The PDK used here is ASAP7 with modified .lib files: the timing, capacitance and power values were changed, while the .lef, .gds and wire RC files are unchanged. All results below are for the modified .lib, and differ from what the original PDK gives.

`src/rtl/timer_match_sequencer.sv`:
```
// -----------------------------------------------------------------------------
// timer_match_sequencer
//
// Shares one free-running timebase among NUM_CH compare channels. Owns the
// timer, the period register and the per-channel match registers, and runs
// them either continuously or as a one-shot.
//
// Configuration writes arrive over a valid/ready handshake. While idle they
// land directly in the target register. While running they are parked in a
// single pending slot and take effect at the next period wrap (or on stop).
//
// Ports
//   newclk_k   in   clock, all state on rising edge
//   rstn       in   asynchronous active-low reset
//   start      in   level-sampled start request (ignored while running)
//   stop       in   level-sampled stop request (highest priority in RUN)
//   oneshot    in   mode, sampled on the start cycle: 1 = stop after first wrap
//   ch_en      in   per-channel trig enable, used live
//   cfg_valid  in   config write request
//   cfg_ready  out  config write accepted when cfg_valid & cfg_ready
//   cfg_addr   in   0..NUM_CH-1 = match[i], 4 = period, others discarded
//   cfg_data   in   write data
//   timer_out  out  current timer value
//   trig       out  1-cycle per-channel match pulses
//   wrap       out  1-cycle pulse on period wrap
//   done       out  1-cycle pulse on one-shot completion
//   busy       out  high while running
// -----------------------------------------------------------------------------
module timer_match_sequencer #(
   parameter int word_size = 8,
   parameter int NUM_CH    = 4
) (
   input  logic                 newclk_k,
   input  logic                 rstn,
   input  logic                 start,
   input  logic                 stop,
   input  logic                 oneshot,
   input  logic [NUM_CH-1:0]    ch_en,
   input  logic                 cfg_valid,
   output logic                 cfg_ready,
   input  logic [2:0]           cfg_addr,
   input  logic [word_size-1:0] cfg_data,
   output logic [word_size-1:0] timer_out,
   output logic [NUM_CH-1:0]    trig,
   output logic                 wrap,
   output logic                 done,
   output logic                 busy
);

   localparam logic [2:0] PERIOD_ADDR = 3'd4;
   localparam logic [2:0] NUM_CH_A    = 3'(NUM_CH);

   typedef enum logic {
      IDLE = 1'b0,
      RUN  = 1'b1
   } state_t;

   state_t                 state_q, state_d;
   logic [word_size-1:0]   timer_q, timer_d;
   logic [word_size-1:0]   period_q, period_d;
   logic [word_size-1:0]   match_q [NUM_CH];
   logic [word_size-1:0]   match_d [NUM_CH];
   logic                   mode_q, mode_d;
   logic                   pend_q, pend_d;
   logic [2:0]             pend_addr_q, pend_addr_d;
   logic [word_size-1:0]   pend_data_q, pend_data_d;
   logic [NUM_CH-1:0]      trig_q, trig_d;
   logic                   wrap_q, wrap_d;
   logic                   done_q, done_d;

   // single register-file write port shared by direct and committed writes
   logic                   wr_en;
   logic [2:0]             wr_addr;
   logic [word_size-1:0]   wr_data;

   logic                   accept;
   logic                   addr_ok;
   logic                   at_period;
   logic                   commit;

   // -------------------------------------------------------------------------
   // State register
   // -------------------------------------------------------------------------
   always_ff @(posedge newclk_k or negedge rstn) begin
      if (!rstn) begin
         state_q     <= IDLE;
         timer_q     <= '0;
         period_q    <= '1;
         for (int unsigned i = 0; i < NUM_CH; i++) begin
            match_q[i] <= '0;
         end
         mode_q      <= 1'b0;
         pend_q      <= 1'b0;
         pend_addr_q <= '0;
         pend_data_q <= '0;
         trig_q      <= '0;
         wrap_q      <= 1'b0;
         done_q      <= 1'b0;
      end else begin
         state_q     <= state_d;
         timer_q     <= timer_d;
         period_q    <= period_d;
         for (int unsigned i = 0; i < NUM_CH; i++) begin
            match_q[i] <= match_d[i];
         end
         mode_q      <= mode_d;
         pend_q      <= pend_d;
         pend_addr_q <= pend_addr_d;
         pend_data_q <= pend_data_d;
         trig_q      <= trig_d;
         wrap_q      <= wrap_d;
         done_q      <= done_d;
      end
   end

   // -------------------------------------------------------------------------
   // Next-state and datapath
   // -------------------------------------------------------------------------
   always_comb begin
      accept      = cfg_valid & ~pend_q;
      addr_ok     = (cfg_addr == PERIOD_ADDR) || (cfg_addr < NUM_CH_A);
      at_period   = (timer_q == period_q);

      state_d     = state_q;
      timer_d     = timer_q;
      mode_d      = mode_q;
      pend_d      = pend_q;
      pend_addr_d = pend_addr_q;
      pend_data_d = pend_data_q;
      trig_d      = '0;
      wrap_d      = 1'b0;
      done_d      = 1'b0;
      commit      = 1'b0;
      wr_en       = 1'b0;
      wr_addr     = cfg_addr;
      wr_data     = cfg_data;

      case (state_q)
         IDLE: begin
            // A write parked on the final edge of a run drains here so the
            // slot never stays occupied while idle.
            if (pend_q) begin
               commit = 1'b1;
            end else if (accept && addr_ok) begin
               wr_en = 1'b1;
            end
            if (start && !stop) begin
               state_d = RUN;
               mode_d  = oneshot;
               timer_d = '0;
            end
         end

         RUN: begin
            if (stop) begin
               state_d = IDLE;
               timer_d = '0;
               commit  = pend_q;
            end else begin
               for (int unsigned i = 0; i < NUM_CH; i++) begin
                  trig_d[i] = ch_en[i] & (timer_q == match_q[i]);
               end
               if (at_period) begin
                  timer_d = '0;
                  wrap_d  = 1'b1;
                  commit  = pend_q;
                  if (mode_q) begin
                     state_d = IDLE;
                     done_d  = 1'b1;
                  end
               end else begin
                  timer_d = timer_q + 1'b1;
               end
            end
            // Capture only happens with an empty slot, so it never collides
            // with a commit on the same edge; a write accepted on a wrap edge
            // therefore waits for the following wrap.
            if (accept && addr_ok) begin
               pend_d      = 1'b1;
               pend_addr_d = cfg_addr;
               pend_data_d = cfg_data;
            end
         end

         default: begin
            state_d = IDLE;
         end
      endcase

      if (commit) begin
         wr_en   = 1'b1;
         wr_addr = pend_addr_q;
         wr_data = pend_data_q;
         pend_d  = 1'b0;
      end

      period_d = period_q;
      for (int unsigned i = 0; i < NUM_CH; i++) begin
         match_d[i] = match_q[i];
      end
      if (wr_en) begin
         if (wr_addr == PERIOD_ADDR) begin
            period_d = wr_data;
         end
         for (int unsigned i = 0; i < NUM_CH; i++) begin
            if (wr_addr == 3'(i)) begin
               match_d[i] = wr_data;
            end
         end
      end
   end

   // -------------------------------------------------------------------------
   // Outputs
   // -------------------------------------------------------------------------
   always_comb begin
      busy      = (state_q == RUN);
      cfg_ready = ~pend_q;
      timer_out = timer_q;
      trig      = trig_q;
      wrap      = wrap_q;
      done      = done_q;
   end

endmodule

```
`config.mk`:
```
export PLATFORM = asap7
export DESIGN_NAME = timer_match_sequencer
export DESIGN_NICKNAME = d
export VERILOG_FILES = /design/src/rtl/timer_match_sequencer.sv
export SDC_FILE = /design/constraint.sdc
export NUM_CORES = 1
export LEC_CHECK = 0
export BUFFER_PORTS_ARGS = -buffer_cell BUFx2_ASAP7_75t_R
export CAP_MARGIN = 25
export CORE_AREA = 1 1 14.8 15
export CORNER = WC
export CTS_CLUSTER_SIZE = 20
export DETAILED_ROUTE_END_ITERATION = 8
export DIE_AREA = 0 0 15.8 16
export GPL_TIMING_DRIVEN = 0
export PLACE_DENSITY = 0.56
export SLEW_MARGIN = 20
export SYNTH_ARGS = -nofsm -noshare
export SYNTH_HDL_FRONTEND = slang
export SYNTH_SLANG_ARGS = --single-unit
export WC_NLDM_LIB_FILES = /design/modified/asap7sc7p5t_AO_RVT_SS_nldm_211120.lib /design/modified/asap7sc7p5t_INVBUF_RVT_SS_nldm_220122.lib /design/modified/asap7sc7p5t_OA_RVT_SS_nldm_211120.lib /design/modified/asap7sc7p5t_SIMPLE_RVT_SS_nldm_211120.lib /design/modified/asap7sc7p5t_SEQ_RVT_SS_nldm_220123.lib
```
`constraint.sdc`:
```
# times in ps, capacitances in fF
create_clock -name newclk_k -period 410 [get_ports newclk_k]
set_input_delay 61.5 -clock newclk_k [delete_from_list [all_inputs] [get_ports newclk_k]]
set_output_delay 61.5 -clock newclk_k [all_outputs]
set_load 1 [all_outputs]
```
`asap7_excerpts/config.mk`:
```
# Some lines of asap7/config.mk
# A value set with ?= is a default, which the design's own settings replace.
export DONT_USE_CELLS          = *x1p*_ASAP7* *xp*_ASAP7*
export DONT_USE_CELLS          += SDF* ICG*
export IO_PLACER_H             ?= M4
export IO_PLACER_V             ?= M5
export PLACE_DENSITY ?= 0.60
export MIN_ROUTING_LAYER       ?= M2
export MIN_CLK_ROUTING_LAYER   ?= M4
export MAX_ROUTING_LAYER       ?= M7
```
`asap7_excerpts/tech.lef`:
```
# Some lines of asap7/lef/asap7_tech_1x_201209.lef
LAYER M2
  TYPE ROUTING ;
  DIRECTION HORIZONTAL ;
  WIDTH 0.018 ;
  PITCH 0.045 0.036 ;
END M2
LAYER M3
  TYPE ROUTING ;
  DIRECTION VERTICAL ;
  PITCH 0.036 ;
  WIDTH 0.018 ;
END M3
LAYER M4
  TYPE ROUTING ;
  DIRECTION HORIZONTAL ;
  PITCH 0.048 ;
  WIDTH 0.024 ;
END M4
LAYER M5
  TYPE ROUTING ;
  DIRECTION VERTICAL ;
  PITCH 0.048 ;
  WIDTH 0.024 ;
END M5
LAYER M6
  TYPE ROUTING ;
  DIRECTION HORIZONTAL ;
  PITCH 0.064 ;
  WIDTH 0.032 ;
END M6
LAYER M7
  TYPE ROUTING ;
  DIRECTION VERTICAL ;
  PITCH 0.064 ;
  WIDTH 0.032 ;
  TYPE ROUTING ;
  DIRECTION VERTICAL ;
END M7
# Some lines of asap7/lef/asap7sc7p5t_28_R_1x_220121a.lef
SITE asap7sc7p5t
  CLASS CORE ;
  SIZE 0.054 BY 0.270 ;
END asap7sc7p5t
```
`asap7_excerpts/setRC.tcl`:
```
# Some lines of asap7/setRC.tcl
# Resistance in kohm and capacitance in fF, per um of wire. Final timing uses extracted values instead.
set_layer_rc -layer M2 -resistance 4.62311E-02 -capacitance 1.84542E-01
set_layer_rc -layer M3 -resistance 3.63251E-02 -capacitance 1.53955E-01
set_layer_rc -layer M4 -resistance 2.03083E-02 -capacitance 1.89434E-01
set_layer_rc -layer M5 -resistance 1.93005E-02 -capacitance 1.71593E-01
set_layer_rc -layer M6 -resistance 1.18619E-02 -capacitance 1.76146E-01
set_layer_rc -layer M7 -resistance 1.25311E-02 -capacitance 1.47030E-01
set_wire_rc -signal -resistance 3.23151E-02 -capacitance 1.73323E-01
set_wire_rc -clock -resistance 5.13971E-02 -capacitance 1.44549E-01
```
`asap7_excerpts/modified/cells.lib`:
```
/* Modified .lib (not the original ASAP7 values) */
/* Excerpt of the modified library that the flow read. It holds, for a selection of cell families,
   the type with the most total area after synthesis (run 1). It also covers part of the worst setup
   path after layout (run 1). Delay tables are given for some arcs of that path, cut to the rows and
   columns near its slews and loads. Where several tables fit an arc's edges, the slowest sets its
   delay; tables that set no delay on this path are left out. The other tables are samples, cut to
   their first index points. All files have the units and conditions of the first. Everything else
   is left out. */
/* /design/modified/asap7sc7p5t_AO_RVT_SS_nldm_211120.lib (modified) */
library (asap7sc7p5t_AO_RVT_SS_nldm_211120) {
  delay_model : table_lookup;
  capacitive_load_unit (1,ff);
  leakage_power_unit : "1pW";
  time_unit : "1ps";
  voltage_unit : "1V";
  nom_voltage : 0.63;
  lu_table_template (delay_template_7x7_x1) {
    variable_1 : input_net_transition;
    variable_2 : total_output_net_capacitance;
  }
  cell (AO21x1_ASAP7_75t_R) {
    area : 0.08748;
    leakage_power () {
      value : 1148.81;
    }
    pin (Y) {
      direction : output;
      function : "(A1 * A2) + (B)";
      timing () {
        related_pin : "A2";
        timing_sense : positive_unate;
        timing_type : combinational;
        cell_rise (delay_template_7x7_x1) {
          index_1 ("80, 160");
          index_2 ("0.72, 1.44");
          values ( \
            "36.8138, 41.473", \
            "46.2367, 51.0423" \
          );
        }
      }
    }
    pin (A1) {
      direction : input;
      capacitance : 0.535086;
    }
    pin (A2) {
      direction : input;
      capacitance : 0.549382;
    }
    pin (B) {
      direction : input;
      capacitance : 0.550307;
    }
  }
}
/* /design/modified/asap7sc7p5t_INVBUF_RVT_SS_nldm_220122.lib (modified) */
library (asap7sc7p5t_INVBUF_RVT_SS_nldm_211120) {
  lu_table_template (delay_template_7x7_x1) {
    variable_1 : input_net_transition;
    variable_2 : total_output_net_capacitance;
  }
  cell (BUFx3_ASAP7_75t_R) {
    area : 0.08748;
    pin (Y) {
      direction : output;
      function : "A";
      timing () {
        related_pin : "A";
        timing_sense : positive_unate;
        timing_type : combinational;
        cell_fall (delay_template_7x7_x1) {
          index_1 ("40, 80");
          index_2 ("2.88, 5.76, 11.52");
          values ( \
            "23.0299, 26.2649, 31.9629", \
            "29.2527, 32.6294, 38.4547" \
          );
        }
      }
    }
    pin (A) {
      direction : input;
      capacitance : 0.646478;
    }
  }
  cell (BUFx6f_ASAP7_75t_R) {
    area : 0.1458;
    leakage_power () {
      value : 4356.44;
    }
    pin (Y) {
      direction : output;
      function : "A";
    }
    pin (A) {
      direction : input;
      capacitance : 1.23116;
    }
  }
  cell (INVx1_ASAP7_75t_R) {
    area : 0.04374;
    leakage_power () {
      value : 374.794;
    }
    pin (Y) {
      direction : output;
      function : "!A";
      timing () {
        related_pin : "A";
        timing_sense : negative_unate;
        timing_type : combinational;
        cell_rise (delay_template_7x7_x1) {
          index_1 ("5, 10, 20");
          index_2 ("0.72, 1.44");
          values ( \
            "5.06738, 7.45788", \
            "5.96981, 8.3768", \
            "7.7571, 10.2147" \
          );
        }
      }
    }
    pin (A) {
      direction : input;
      capacitance : 0.590341;
    }
  }
}
/* /design/modified/asap7sc7p5t_OA_RVT_SS_nldm_211120.lib (modified) */
library (asap7sc7p5t_OA_RVT_SS_nldm_211120) {
  lu_table_template (delay_template_7x7_x1) {
    variable_1 : input_net_transition;
    variable_2 : total_output_net_capacitance;
  }
  power_lut_template (power_template_7x7_x1) {
    variable_1 : input_transition_time;
    variable_2 : total_output_net_capacitance;
  }
  cell (OA21x2_ASAP7_75t_R) {
    area : 0.10206;
    leakage_power () {
      value : 2246.11;
    }
    pin (Y) {
      direction : output;
      function : "(A1 * B) + (A2 * B)";
      internal_power () {
        related_pin : "B";
        when : "(!A1 * A2)";
        rise_power (power_template_7x7_x1) {
          index_1 ("5, 10");
          index_2 ("1.44, 2.88, 5.76");
          values ( \
            "0.10324, 0.107776, 0.112001", \
            "0.101796, 0.106172, 0.11047" \
          );
        }
      }
    }
    pin (A1) {
      direction : input;
      capacitance : 0.543785;
    }
    pin (A2) {
      direction : input;
      capacitance : 0.575499;
    }
    pin (B) {
      direction : input;
      capacitance : 0.563504;
    }
  }
  cell (OAI22x1_ASAP7_75t_R) {
    area : 0.1458;
    pin (Y) {
      direction : output;
      function : "(!A1 * !A2) + (!B1 * !B2)";
      timing () {
        related_pin : "B2";
        timing_sense : negative_unate;
        timing_type : combinational;
        when : "(A1 * A2 * !B1)";
        cell_rise (delay_template_7x7_x1) {
          index_1 ("20, 40, 80");
          index_2 ("2.88, 5.76, 11.52");
          values ( \
            "25.1927, 38.0257, 63.4766", \
            "29.6786, 42.5057, 67.9458", \
            "37.9911, 51.5637, 77.0826" \
          );
        }
      }
    }
    pin (A1) {
      direction : input;
      capacitance : 1.04556;
    }
    pin (A2) {
      direction : input;
      capacitance : 1.19228;
    }
    pin (B1) {
      direction : input;
      capacitance : 0.954184;
    }
    pin (B2) {
      direction : input;
      capacitance : 1.10078;
    }
  }
}
/* /design/modified/asap7sc7p5t_SIMPLE_RVT_SS_nldm_211120.lib (modified) */
library (asap7sc7p5t_SIMPLE_RVT_SS_nldm_211120) {
  lu_table_template (delay_template_7x7_x1) {
    variable_1 : input_net_transition;
    variable_2 : total_output_net_capacitance;
  }
  power_lut_template (power_template_7x7_x1) {
    variable_1 : input_transition_time;
    variable_2 : total_output_net_capacitance;
  }
  cell (AND4x1_ASAP7_75t_R) {
    area : 0.10206;
    leakage_power () {
      value : 1009.88;
    }
    pin (Y) {
      direction : output;
      function : "(A * B * C * D)";
    }
    pin (A) {
      direction : input;
      capacitance : 0.486694;
    }
    pin (B) {
      direction : input;
      capacitance : 0.449628;
    }
    pin (C) {
      direction : input;
      capacitance : 0.446432;
    }
    pin (D) {
      direction : input;
      capacitance : 0.463303;
    }
  }
  cell (AND4x2_ASAP7_75t_R) {
    area : 0.11664;
    pin (Y) {
      direction : output;
      function : "(A * B * C * D)";
      timing () {
        related_pin : "D";
        timing_sense : positive_unate;
        timing_type : combinational;
        cell_rise (delay_template_7x7_x1) {
          index_1 ("20, 40");
          index_2 ("2.88, 5.76");
          values ( \
            "53.3042, 63.5752", \
            "56.2082, 66.4472" \
          );
        }
      }
    }
    pin (A) {
      direction : input;
      capacitance : 0.485688;
    }
    pin (B) {
      direction : input;
      capacitance : 0.448928;
    }
    pin (C) {
      direction : input;
      capacitance : 0.445734;
    }
    pin (D) {
      direction : input;
      capacitance : 0.461286;
    }
  }
  cell (NAND2x1_ASAP7_75t_R) {
    area : 0.08748;
    leakage_power () {
      value : 560.945;
    }
    pin (Y) {
      direction : output;
      function : "(!A) + (!B)";
      timing () {
        related_pin : "A";
        timing_sense : negative_unate;
        timing_type : combinational;
        cell_rise (delay_template_7x7_x1) {
          index_1 ("5, 10");
          index_2 ("0.72, 1.44, 2.88");
          values ( \
            "9.96349, 13.1228, 19.3082", \
            "11.0579, 14.2443, 20.4554" \
          );
        }
      }
    }
    pin (A) {
      direction : input;
      capacitance : 0.91565;
    }
    pin (B) {
      direction : input;
      capacitance : 0.9152;
    }
  }
  cell (NOR2x1_ASAP7_75t_R) {
    area : 0.08748;
    leakage_power () {
      value : 1244.33;
    }
    pin (Y) {
      direction : output;
      function : "(!A * !B)";
      timing () {
        related_pin : "A";
        timing_sense : negative_unate;
        timing_type : combinational;
        cell_rise (delay_template_7x7_x1) {
          index_1 ("5, 10, 20");
          index_2 ("0.72, 1.44, 2.88");
          values ( \
            "11.1558, 14.8758, 22.2348", \
            "12.4614, 16.2091, 23.5983", \
            "14.7218, 18.4974, 25.9316" \
          );
        }
      }
    }
    pin (A) {
      direction : input;
      capacitance : 0.761566;
    }
    pin (B) {
      direction : input;
      capacitance : 0.77408;
    }
  }
  cell (OR3x1_ASAP7_75t_R) {
    area : 0.08748;
    leakage_power () {
      value : 672.974;
    }
    pin (Y) {
      direction : output;
      function : "(A) + (B) + (C)";
      timing () {
        related_pin : "A";
        timing_sense : positive_unate;
        timing_type : combinational;
        cell_rise (delay_template_7x7_x1) {
          index_1 ("5, 10");
          index_2 ("0.72, 1.44, 2.88");
          values ( \
            "11.358, 14.2353, 19.749", \
            "12.3876, 15.2792, 20.8188" \
          );
        }
      }
    }
    pin (A) {
      direction : input;
      capacitance : 0.609589;
    }
    pin (B) {
      direction : input;
      capacitance : 0.567102;
    }
    pin (C) {
      direction : input;
      capacitance : 0.567681;
    }
  }
  cell (TIEHIx1_ASAP7_75t_R) {
    area : 0.04374;
    leakage_power () {
      value : 0.473978;
    }
    pin (H) {
      direction : output;
      function : "1";
    }
  }
  cell (XNOR2x1_ASAP7_75t_R) {
    area : 0.17496;
    pin (Y) {
      direction : output;
      function : "(A * B) + (!A * !B)";
      timing () {
        related_pin : "B";
        timing_sense : positive_unate;
        timing_type : combinational;
        when : "A";
        cell_rise (delay_template_7x7_x1) {
          index_1 ("40, 80");
          index_2 ("0.72, 1.44");
          values ( \
            "31.0387, 33.7662", \
            "37.572, 40.438" \
          );
        }
      }
    }
    pin (A) {
      direction : input;
      capacitance : 1.05876;
    }
    pin (B) {
      direction : input;
      capacitance : 1.06546;
    }
  }
  cell (XNOR2x2_ASAP7_75t_R) {
    area : 0.16038;
    leakage_power () {
      value : 1443.18;
    }
    pin (Y) {
      direction : output;
      function : "(A * B) + (!A * !B)";
      internal_power () {
        related_pin : "B";
        when : "!A";
        rise_power (power_template_7x7_x1) {
          index_1 ("5, 10, 20");
          index_2 ("1.44, 2.88, 5.76");
          values ( \
            "0.292247, 0.296417, 0.300453", \
            "0.289573, 0.293655, 0.297707", \
            "0.286935, 0.291041, 0.295113" \
          );
        }
      }
    }
    pin (A) {
      direction : input;
      capacitance : 0.685665;
    }
    pin (B) {
      direction : input;
      capacitance : 0.652681;
    }
  }
}
/* /design/modified/asap7sc7p5t_SEQ_RVT_SS_nldm_220123.lib (modified) */
library (asap7sc7p5t_SEQ_RVT_SS_nldm_220123) {
  lu_table_template (delay_template_7x7) {
    variable_1 : input_net_transition;
    variable_2 : total_output_net_capacitance;
  }
  power_lut_template (passive_power_template_7x1) {
    variable_1 : input_transition_time;
  }
  cell (DFFASRHQNx1_ASAP7_75t_R) {
    area : 0.37908;
    leakage_power () {
      value : 1721.89;
    }
    pin (QN) {
      direction : output;
      function : "IQN";
      timing () {
        related_pin : "CLK";
        timing_sense : non_unate;
        timing_type : rising_edge;
        cell_rise (delay_template_7x7) {
          index_1 ("10, 20, 40");
          index_2 ("5.76, 11.52");
          values ( \
            "64.2312, 84.7931", \
            "66.2071, 86.7668", \
            "69.8784, 90.471" \
          );
        }
      }
    }
    pin (CLK) {
      direction : input;
      capacitance : 0.364545;
      internal_power () {
        when : "(!D * !RESETN * !SETN * !QN)";
        rise_power (passive_power_template_7x1) {
          index_1 ("5, 10");
          values ( \
            "0.199532, 0.198054" \
          );
        }
      }
    }
    pin (D) {
      direction : input;
      capacitance : 0.443361;
    }
    pin (RESETN) {
      direction : input;
      capacitance : 0.591381;
    }
    pin (SETN) {
      direction : input;
      capacitance : 0.862184;
    }
    ff (IQN,IQNN) {
      clear : "!SETN";
      clocked_on : "CLK";
      next_state : "!D";
      preset : "!RESETN";
    }
  }
}
```
The following results are with the modified .lib, not the original.
## Word level (Yosys, flattened, before mapping)

Cells that the tools add are included.

| cells by class | value |
|---|---|
| add/subtract/negate cells | 1 |
| multipliers | 0 |
| divide/modulo/power cells | 0 |
| magnitude comparators | 1 |
| eq/ne operators | 11 |
| shift operators | 0 |
| mux-type cells | 31 |
| bitwise operators | 7 |
| reductions and logical operators | 15 |

Operators by type and width:

| kind | number |
|---|---|
| 8-bit == test | 5 |
| 8-bit 2-to-1 mux | 4 |
| 1-bit 2-to-1 mux | 21 |
| 8-bit one-hot mux with 2 select lines | 1 |
| 2-bit AND reduction | 8 |
| 8-bit by 1-bit adder with 8-bit output (second input constant) | 1 |
| 4-bit 2-to-1 mux | 2 |
| 3-bit by 2-bit == test with 1-bit output (second input constant) | 2 |
| 3-bit == test (second input constant) | 2 |
| 1-bit AND | 5 |
| 1-bit one-hot mux with 2 select lines | 2 |
| 2-bit nonzero test | 2 |
| 3-bit by 1-bit == test with 1-bit output (second input constant) | 1 |
| 3-bit logical NOT | 1 |
| 3-bit < comparator (second input constant) | 1 |
| 3-bit 2-to-1 mux | 1 |
| 1-bit logical AND | 2 |
| 2-bit != test (second input constant) | 1 |
| 1-bit NOT | 2 |
| 1-bit logical NOT | 1 |
| 1-bit logical OR | 1 |

| storage, ports and cells | value |
|---|---|
| register bits after elaboration | 68 |
| bits in latches | 0 |
| RAM bits | 0 |
| memory bits (read-only) | 0 |
| bits of input ports | 21 |
| output and inout port bits | 16 |
| word-level logic and storage cells | 80 |
| memories | 0 |

## Depth between registers and ports, before layout

Gate-level depths: netlist (run 1).

| depth | value |
|---|---|
| depth after elaboration | 8 |
| depth in mapped cells | 9 |
| depth with buffers taken out | 6 |

## Worst setup path before layout (run 1)

OpenSTA, ideal clock, no wires.

| timing path | value |
|---|---|
| path type | register -> register |
| start point | reg timer_q[7], in the netlist timer_out[7] |
| end point | reg match_q[20] (netlist name) |
| setup time | 17.3 ps |
| arrival | 304.0 ps |
| required time | 392.7 ps |
| setup slack | 88.7 ps |
| cell stages (with the launch flop) | 8 |
| path buffers | 1 |
| clock period less this slack | 321.3 ps |
| path through | DFFASRHQNx1 XNOR2x2 AND4x2 AOI211x1 BUFx3 OAI22x1 AO21x1 OA21x2 |

| on the way | value |
|---|---|
| cells in the longest elaborated chain, start to end | 7 |
| elaborated cells between the ends (all ways) | 9 |
| those cells by class | eq/ne: 2; mux: 6; reduce/logical: 1 |

Ends and longest elaborated chain:

| what | RTL line | source |
|---|---|---|
| start: declaration | 59 | `logic [word_size-1:0] timer_q, timer_d;` |
| start signal: assignment | 101 | `timer_q <= timer_d;` |
| 8-bit == test * | 122 | `at_period = (timer_q == period_q);` |
| 1-bit 2-to-1 mux * | 163 | `if (at_period) begin` |
| 1-bit 2-to-1 mux * | 155 | `if (stop) begin` |
| 1-bit one-hot mux with 2 select lines * | 138 | `case (state_q)` |
| 3-bit 2-to-1 mux | 190 | `if (commit) begin` |
| 3-bit by 1-bit == test with 1-bit output | 206 | `if (wr_addr == 3'(i)) begin` |
| 2-bit AND reduction (no line) | n/a |  |
| end signal: indexed assignment | 104 | `match_q[i] <= match_d[i];` |
| end: declaration | 61 | `logic [word_size-1:0] match_q [NUM_CH];` |

Every way passes the cells marked *; elsewhere a longest branch is shown, timed or not.
A chain may end at the register's enable or synchronous reset.

## Worst setup path after layout (run 1)

| timing path | value |
|---|---|
| start point | reg timer_q[2], in the netlist timer_out[2] |
| end point | reg match_q[19] (netlist name) |

Same word-level chain as after synthesis.

## The excerpt's cells in the synthesized netlist (run 1)

Instances and area:

| cell type | number | area (um2) |
|---|---|---|
| DFFASRHQNx1 | 68 | 25.777 |
| XNOR2x2 | 33 | 5.293 |
| OA21x2 | 50 | 5.103 |
| NAND2x1 | 31 | 2.712 |
| AO21x1 | 27 | 2.362 |
| INVx1 | 44 | 1.925 |
| AND4x1 | 12 | 1.225 |
| NOR2x1 | 14 | 1.225 |
| XNOR2x1 | 7 | 1.225 |
| BUFx6f | 8 | 1.166 |
| OR3x1 | 9 | 0.787 |
| AND4x2 | 3 | 0.350 |
| BUFx3 | 3 | 0.262 |
| OAI22x1 | 1 | 0.146 |
| TIEHIx1 | 1 | 0.044 |
| other types (17) | 55 | 5.992 |
| total | 366 | 55.594 |

## Slew, load and delay along the final worst setup path (run 1)

Loads are pin plus wire capacitance. Wire resistance can move a delay away from a plain table lookup.

| start of the path | value |
|---|---|
| path type | register -> register |
| launch clock arrival | 50.2 ps |

Arc by arc:

| cell type | arc | edges | input wire delay (ps) | input slew (ps) | fanout | output load (fF) | arc delay (ps) |
|---|---|---|---|---|---|---|---|
| DFFASRHQNx1 | CLK->QN | rise->rise | 0.0 | 18.6 | 8 | 8.79 | 75.6 |
| XNOR2x1 | B->Y | rise->rise | 2.1 | 79.5 | 1 | 0.52 | 36.7 |
| AND4x2 | D->Y | rise->rise | 0.0 | 25.3 | 4 | 3.25 | 55.2 |
| AOI211x1 | A1->Y | rise->fall | 0.5 | 33.8 | 4 | 2.77 | 39.9 |
| BUFx3 | A->Y | fall->fall | 0.2 | 60.2 | 10 | 8.57 | 31.7 |
| OAI22x1 | B2->Y | fall->rise | 0.6 | 22.4 | 9 | 8.76 | 50.5 |
| AO21x1 | A2->Y | rise->rise | 2.9 | 102.2 | 1 | 0.84 | 40.2 |
| OA21x2 | B->Y | rise->rise | 0.1 | 18.4 | 1 | 0.68 | 22.2 |

| end of the path | value |
|---|---|
| arrival | 408.7 ps |
| required time | 443.0 ps |
| setup slack | 34.3 ps |

The following results are with the modified .lib, not the original.
==> flow_summary.yaml, run 1 <==
power:
  cellPowerDensity_mw_per_mm2: 7000
  fin_total_pwr_mw: 0.463
  switchingPower_mw: 0.153
  switching_share_pct: 32.9
  seqPwrFrac_pct: 49.2
  internal_power_mw: 0.310
  leakagePower_nw: 397
  ir_worst_vdd_uv: 1570
  share_comb_of_total_power_pct: 33.8
  p_clk_share_pct: 16.9
synthesis:
  synth-adder-area-share_pct: 0
  yosys.cell_types.count: 32
  synth_area_sq_um: 55.6
  ys_seq_area_share_pct: 46.4
  synth_comb_area_leader: "compound AO/OA/AOI/OAI gates"
  synth-simple-area-share_pct: 14.8
  yosysWarnings: 1
  synth-seq-cells: 68
  syn-instance-count: 366
  avgSynthCellArea_sq_um: 0.152
  synth_compound_area_share_pct: 19.6
  synth-xor-area-share_pct: 11.7
setup_path:
  crit_path_max_incr_delay_ps: 76
  cp_max_fo: 10
  arrival_ps: 409
  path_cells: "XNOR2x1 > AND4x2 > AOI211x1 > BUFx3 > OAI22x1 > AO21x1 > OA21x2"
  cp.required_ps: 443
  endpoint_kind: "flop"
  cp-start-kind: "flop"
  path_class: "flop to flop"
  slowest_stage: "DFFASRHQNx1"
floorplanning:
  die_w_um: 15.8
  ioPinCount: 37
  core-area_sq_um: 190
  dieArea_sq_um: 253
  initial_core_util_pct: 29.3
  fp-row-count: 51
  die_h_um: 16
sta:
  rsz0062_at_grt: "no"
  finalSetupViolCount: 0
  fin_skew_ps: 3.31
  slew_headroom_pct: 68.1
  setup-tns-final_ps: 0
  post-route-period-util_pct: 91.6
  fin_crit_ps: 376
  hold_viol_final: 0
  clock.fmax_mhz: 2660
  slew_violations: 0
  tightest_slew_ps: 102
  hold_slack_ps: 24.2
  fin_ws_ps: 34.3
finish:
  final_area_sq_um: 66.1
  fillerInstances: 911
  multi_input_comb_area_sq_um: 25.7
  area_growth_pct: 19.0
  seq_area_sq_um: 25.8
  antenna_cells: 0
  nets: 503
  drive_gt1_share_pct: 38.0
outcome:
  status: "finished clean"
clocking:
  cts.sinks: 68
  clk_path_buf_depth: 2
  ctsHoldBuffers: 0
  tritoncts: "done"
  post_cts_resize_count: 0
  cts_buffers: 9
  h-tree-depth: 3
  postCtsSetupRepairBufs: 0
  clk_latency_ps: 50
  clkSlewWorstSetupHoldPaths_ps: 19
  root_buffer: "BUFx4"
global_route:
  grt_usage_pct: 5.75
  grt-ovfl-total: 0
  grt_max_degree: 28
  grt_pass1_vias: 3399
  grt_pass1_wl_mm: 1.80
placed_design:
  portBuffers: 36
  dp_slack_ps: 42.7
  dp_hpwl_um: 819
  gp_congestion: 0.533
  place_area_sq_um: 64.7
drt:
  viasPerCell: 6.11
  dr.pass1.iters: 2
  wl_per_cell_um: 1.96
  route.detailed.drc: 0
  drtAntennaViolNets: 0
  m3_length_um: 539
  top_layer: "M5"
  drt_iter0_drc: 51
  wl_mm: 1.15
  wl_m2_um: 518
  num_vias: 3599
  dr_wl_m4_um: 73
run:
  max_cap_viol_count: 0
min_path:
  hold_path.class: "input port to asynchronous set/reset pin"
-- kinds of logic (layout without fill, tap and decap cells) --
| logic type | after synthesis | count (layout) |
|---|---|---|
| AOI/OAI and AO/OA | 104 | 104 |
| buffers and inverters | 64 | 118 |
| xor gates and xnor gates | 40 | 40 |
| and+or+nand+nor | 89 | 89 |
| DFF | 68 | 68 |
| other | 1 | 68 |
-- power groups by stage --
stage          Clock [mW]  Combinational (mW)  Sequential, mW
2_1_floorplan           0               0.137           0.226
3_3_place_gp            0               0.154           0.230
3_5_place_dp            0               0.156           0.230
4_1_cts            0.0811               0.157           0.228
5_1_grt            0.0860               0.167           0.231
6_report           0.0785               0.157           0.228
-- final timing paths --
kind	start	to	slack [ps]	depth (start not counted)
min in group newclk_k	stop	busy	27	2
min reg2reg	match_q[12]	match_q[12]	58	2
max in group asynchronous	rstn	period_q[2]	299	3
min	rstn	trig[3]	24	1
max reg2reg	timer_out[2]	match_q[19]	34	7
max	timer_out[2]	match_q[19]	34	7
-- synthesized netlist by cell type --
| library cell | n | area share (%) |
|---|---|---|
| BUFx4f | 2 | 0.42 |
| OAI21x1 | 9 | 1.9 |
| NOR2x1 | 14 | 2.2 |
| AND4x1 | 12 | 2.2 |
| OR2x2 | 4 | 0.63 |
| BUFx2 | 7 | 0.92 |
| AND3x1 | 8 | 1.3 |
| OAI22x1 | 1 | 0.26 |
| OA22x2 | 1 | 0.26 |
| OA211x2 | 3 | 0.63 |
| DFFASRHQNx1 | 68 | 46 |
| BUFx3 | 3 | 0.47 |
| OR4x1 | 1 | 0.18 |
| AND2x2 | 3 | 0.47 |
| BUFx6f | 8 | 2.1 |
| XNOR2x1 | 7 | 2.2 |
| NOR2x2 | 1 | 0.26 |
| AND4x2 | 3 | 0.63 |
| OR5x1 | 1 | 0.21 |
| AO32x1 | 1 | 0.21 |
| XNOR2x2 | 33 | 9.5 |
| NAND2x2 | 1 | 0.26 |
| OA21x2 | 50 | 9.2 |
| AOI211x1 | 1 | 0.31 |
| TIEHIx1 | 1 | 0.079 |
| NAND2x1 | 31 | 4.9 |
| OA31x2 | 3 | 1.2 |
| AO21x2 | 8 | 1.5 |
| AO21x1 | 27 | 4.2 |
| OR2x4 | 1 | 0.21 |
| OR3x1 | 9 | 1.4 |
| INVx1 | 44 | 3.5 |
-- metal layers --
layer	up-vias	GRT usage [%]
M7	-	0
M6	0	0
M5	0	1.19
M4	27	2.34
M3	121	10.6
M2	2095	14.2
M1	1356	-
-- cell usage in the layout (no fill, tap or decap), types with 2 or more instances in the layout --
master and instances:
DFFASRHQNx1 68, TIEHIx1 68, OA21x2 50, INVx1 44, BUFx2 43, XNOR2x2 33
NAND2x1 31, AO21x1 27, NOR2x1 14, AND4x1 12, OR3x1 9, OAI21x1 9
BUFx4 9, BUFx6f 8, AND3x1 8, AO21x2 8, XNOR2x1 7, BUFx3 4
OR2x2 4, INVx3 4, OA211x2 3, AND4x2 3, AND2x2 3, OA31x2 3
BUFx4f 2
-- sequential cells by signal, summed over array words and instances, names as in the netlist --
signal / flops
done: 1
period_q: 8
wrap: 1
pend_q: 1
busy: 1
pend_addr_q: 3
match_q: 32
trig: 4
timer_out: 8
pend_data_q: 8
mode_q: 1
-- stage by stage --
step | cells | util (%)
CTS | 589 | 34.9
global placement | 571 | 33.8
floorplan | 433 | -
detailed placement | 573 | 34.1
finish | 589 | 34.9
global route | 589 | 34.9
-- worst max-delay path, delay by kind of cell (launching register included) --
family	cells	cell delay [ps]
AOI/OAI and AO/OA	4	153
DFF	1	76
and+or+nand+nor	1	55
xor gates and xnor gates	1	37
buffers and inverters	1	32
-- final cells by class --
type / instances / area share (%)
Clock inverter: 6 / 0.661
Clock buffer: 10 / 1.52
Timing Repair Buffer: 38 / 4.85
Sequential cell: 68 / 39.0
Tap cell: 102 / 4.50
Multi-Input combinational cell: 233 / 38.8
Buffer: 20 / 3.28
Inverter: 44 / 2.91
Tie cell: 68 / 4.50
No activity file was read; power rests on OpenSTA's default activity.
==> run 2: changes to the inputs <==
- CORE_AREA: 1 1 14.8 15 -> 1 1 12.9 13.1
- DIE_AREA: 0 0 15.8 16 -> 0 0 13.9 14.1
- PLACE_DENSITY: 0.56 -> 0.68
The following results are with the modified .lib, not the original.
==> run 2 against run 1 <==
Against the previous run:
- sequential power about the same
- critical path depth unchanged
- non-clock buffer count did not move
- first-iteration DRC count increased by 59%
- die area is 22% lower
- sequential share of layout area up 0.26 points
- total power is 0.36% lower
- via count decreased by 0.19%
- design area fell by 0.66%
- clock-buffer cell count is 3 higher
- worst setup slack better by 9.4 ps
- highest routed layer unchanged
==> flow_summary.yaml, run 2 (synthesis gave the netlist of run 1 again) <==
floorplanning:
  dieArea_sq_um: 196
  core-area_sq_um: 140
  ioPinCount: 37
  initial_core_util_pct: 39.6
  die_h_um: 14.1
  die_w_um: 13.9
  fp-row-count: 44
sta:
  clock.fmax_mhz: 2730
  rsz0062_at_grt: "no"
  setup-tns-final_ps: 0
  tightest_slew_ps: 96.4
  slew_violations: 0
  finalSetupViolCount: 0
  fin_ws_ps: 43.7
  slew_headroom_pct: 69.9
  fin_crit_ps: 366
  post-route-period-util_pct: 89.4
  fin_skew_ps: 3.74
  hold_viol_final: 0
clocking:
  tritoncts: "done"
  cts_buffers: 9
  ctsHoldBuffers: 0
  clk_path_buf_depth: 2
  postCtsSetupRepairBufs: 0
  h-tree-depth: 3
  clkSlewWorstSetupHoldPaths_ps: 18
  cts.sinks: 68
  root_buffer: "BUFx4"
  post_cts_resize_count: 0
  clk_latency_ps: 50
run:
  max_cap_viol_count: 0
finish:
  largest_reg_flops: 32
  antenna_cells: 0
  fillerInstances: 708
  final_area_sq_um: 65.7
  drive_gt1_share_pct: 38.0
  final_cell_mix: "68 x DFFASRHQNx1, 68 x TIEHIx1, 50 x OA21x2"
  regMostFlops: "match_q"
  nets: 503
  area_growth_pct: 18.2
setup_path:
  arrival_ps: 398
  cp_max_fo: 10
  cp.required_ps: 442
  endpoint_kind: "flop"
  path_class: "flop to flop"
  cp-start-kind: "flop"
  timing.rr.start: "timer_out[7]"
  crit_path_start: "timer_out[7]"
placed_design:
  portBuffers: 36
  place_area_sq_um: 63.7
  gp_congestion: 0.526
  dp_hpwl_um: 745
  dp_slack_ps: 48.2
drt:
  dr.pass1.iters: 3
  wl_mm: 1.06
  num_vias: 3592
  viasPerCell: 6.25
  drt_iter0_drc: 81
  drtAntennaViolNets: 0
  route.detailed.drc: 0
  wl_per_cell_um: 1.84
power:
  leakagePower_nw: 397
  p_clk_share_pct: 16.9
  seqPwrFrac_pct: 49.4
  switchingPower_mw: 0.148
  fin_total_pwr_mw: 0.462
  internal_power_mw: 0.313
  ir_worst_vdd_uv: 1480
  switching_share_pct: 32.1
  cellPowerDensity_mw_per_mm2: 7020
  share_comb_of_total_power_pct: 33.7
global_route:
  grt_pass1_vias: 3383
  grt-ovfl-total: 0
  grt_pass1_wl_mm: 1.70
  grt_max_degree: 69
  grt_usage_pct: 7.03
outcome:
  status: "finished clean"
min_path:
  hold_path.class: "input port to asynchronous set/reset pin"
run 2: layout make-up:
type | count | area [sq um] | share of cell area (%)
plain buffers | 20 | 2.17 | 3.31
inverters | 44 | 1.92 | 2.93
clock buffers | 13 | 1.24 | 1.89
multi-input cells | 233 | 25.7 | 39.1
repair buffers | 38 | 3.15 | 4.79
clock inverters | 3 | 0.233 | 0.355
tie cells | 68 | 2.97 | 4.53
well taps | 88 | 2.57 | 3.91
flip-flops and latches | 68 | 25.8 | 39.2
run 2: worst paths after layout:
| kind | endpoint | slack (ps) | cells past startpoint |
|---|---|---|---|
| max | match_q[16] | 44 | 7 |
| max in group asynchronous | period_q[7] | 312 | 3 |
| min | pend_addr_q[0] | 25 | 1 |
| min in group newclk_k | busy | 29 | 2 |
| min reg2reg | match_q[12] | 58 | 2 |
| max reg2reg | match_q[16] | 44 | 7 |
run 2: metal layers:
metal / global-route usage (%) / share of wire [%] / vias up / wire, um
M7: 0 / 0 / - / 0
M6: 0 / 0 / 0 / 0
M5: 2.12 / 2.5 / 0 / 26
M4: 2.41 / 8.9 / 28 / 94
M3: 13.5 / 48 / 179 / 514
M2: 16.3 / 40 / 2030 / 424
M1: - / - / 1355 / -
run 2: through the flow:
stage	util (%)	hold slack, ps	cells
6_report	46.8	24.8	575
5_1_grt	46.8	23.2	575
4_1_cts	46.4	27.0	573
3_5_place_dp	45.4	57.7	557
3_3_place_gp	45.4	57.6	557
2_1_floorplan	-	38.8	433
run 2: power groups by stage:
stage,registers (mW),logic [mW],clock network (mW)
2_1_floorplan,0.226,0.137,0
3_3_place_gp,0.229,0.153,0
3_5_place_dp,0.230,0.154,0
4_1_cts,0.228,0.155,0.0792
5_1_grt,0.232,0.166,0.0845
6_report,0.228,0.156,0.0778
run 2: critical path, cell delays in order (launching register included):
cell	delay, ps
DFFASRHQNx1	67
XNOR2x2	43
AND4x2	52
AOI211x1	40
BUFx3	31
OAI22x1	48
AO21x1	39
OA21x2	22
==> run 3: changes to the inputs <==
- CORE_AREA: 1 1 12.9 13.1 -> 3 3 14.9 15.1
- DIE_AREA: 0 0 13.9 14.1 -> 0 0 17.9 18.1
The following results are with the modified .lib, not the original.
==> run 3 against run 2 <==
Against the previous run:
- combinational power about the same
- routed wire length increased by 10%
- first-iteration DRC count increased by 4.9%
- die area increased by 65%
- cell count decreased by 0.52%
- design area decreased by 0.18%
- worst setup slack improved by 1.2 ps
- clock-buffer cell count unchanged
- total power decreased by 0.58%
==> flow_summary.yaml, run 3 (synthesis gave the netlist of run 1 again) <==
outcome:
  status: "finished clean"
clocking:
  cts.sinks: 68
  ctsHoldBuffers: 0
  tritoncts: "done"
  root_buffer: "BUFx4"
  clk_path_buf_depth: 2
  clkSlewWorstSetupHoldPaths_ps: 18
  cts_buffers: 9
  clk_latency_ps: 50
  post_cts_resize_count: 0
  h-tree-depth: 3
  postCtsSetupRepairBufs: 0
placed_design:
  dp_hpwl_um: 834
  portBuffers: 36
  gp_congestion: 0.545
  place_area_sq_um: 63.7
  place_inst: 555
  dp_slack_ps: 50.2
global_route:
  grt_pass1_wl_mm: 1.80
  grt_pass1_vias: 3395
  grt-ovfl-total: 0
  grt_usage_pct: 4.46
  grt_max_degree: 69
power:
  leakagePower_nw: 397
  cellPowerDensity_mw_per_mm2: 7000
  fin_total_pwr_mw: 0.459
  ir_worst_vdd_uv: 2050
floorplanning:
  initial_core_util_pct: 40.5
  fp-row-count: 43
  die_h_um: 18.1
  die_w_um: 17.9
  ioPinCount: 37
  dieArea_sq_um: 324
  core-area_sq_um: 137
drt:
  dr_wl_m4_um: 106
  viasPerCell: 6.32
  wl_per_cell_um: 2.04
  m3_length_um: 547
  dr.pass1.iters: 4
  wl_m2_um: 443
  wl_mm: 1.17
  drt_iter0_drc: 85
  drtAntennaViolNets: 0
  route.detailed.drc: 0
  num_vias: 3614
sta:
  slew_violations: 0
  hold_viol_final: 0
  fin_crit_ps: 365
  rsz0062_at_grt: "no"
  post-route-period-util_pct: 89.0
  fin_skew_ps: 3.49
  clock.fmax_mhz: 2740
  finalSetupViolCount: 0
  slew_headroom_pct: 71.7
  tightest_slew_ps: 90.7
  setup-tns-final_ps: 0
  fin_ws_ps: 44.9
  hold_slack_ps: 22.1
run:
  max_cap_viol_count: 0
setup_path:
  cp.required_ps: 443
  cp_max_fo: 10
  cp-start-kind: "flop"
  path_class: "flop to flop"
  timing.rr.start: "timer_out[2]"
  endpoint_kind: "flop"
  reg2reg_setup_slack_ps: 45
  crit_path_start: "timer_out[2]"
  r2r_cells: 7
  arrival_ps: 398
finish:
  fin_cells: 572
  fillerInstances: 691
  regMostFlops: "match_q"
  area_growth_pct: 18.0
  largest_reg_flops: 32
  drive_gt1_share_pct: 37.9
  nets: 503
  final_area_sq_um: 65.6
  final_cell_mix: "68 x DFFASRHQNx1, 68 x TIEHIx1, 50 x OA21x2"
  antenna_cells: 0
  fin_util_pct: 47.8
min_path:
  hold_path.class: "input port to asynchronous set/reset pin"
run 3: final timing paths:
kind                               endpoint
min in group newclk_k               trig[2]
worst min register to register   match_q[1]
worst max register to register  match_q[22]
max in group asynchronous       period_q[0]
worst max-delay path            match_q[22]
worst min-delay path             match_q[5]
run 3: worst max-delay path: stages (launching register included):
cell	delay, ps
DFFASRHQNx1	74
XNOR2x1	37
AND4x2	56
AOI211x1	40
BUFx3	31
OAI22x1	46
AO21x1	39
OA21x2	22
run 3: routing by layer:
metal / share of wire [%] / global-route usage [%]
M7: 0 / 0
M6: 0 / 0
M5: 5.9 / 2.09
M4: 9.1 / 1.73
M3: 47 / 8.43
M2: 38 / 9.59
run 3: area by class of cell:
cell class              instances  area [sq um]  area share [%]
plain buffers                  20          2.17            3.31
clock buffers                  13          1.24            1.89
clock inverters                 2         0.117           0.178
inverters                      44          1.92            2.93
multi-input cells             233          25.7            39.1
flip-flops and latches         68          25.8            39.3
well taps                      86          2.51            3.82
tie cells                      68          2.97            4.53
repair buffers                 38          3.21            4.89
run 3: where the power goes:
| group | switching, mW | leakage [nW] | total, mW | internal (mW) |
|---|---|---|---|---|
| logic | 0.0642 | 310 | 0.157 | 0.0923 |
| registers | 0.0358 | 71.1 | 0.228 | 0.192 |
| clock network | 0.0466 | 15.8 | 0.0739 | 0.0273 |
| total | 0.147 | 397 | 0.459 | 0.312 |
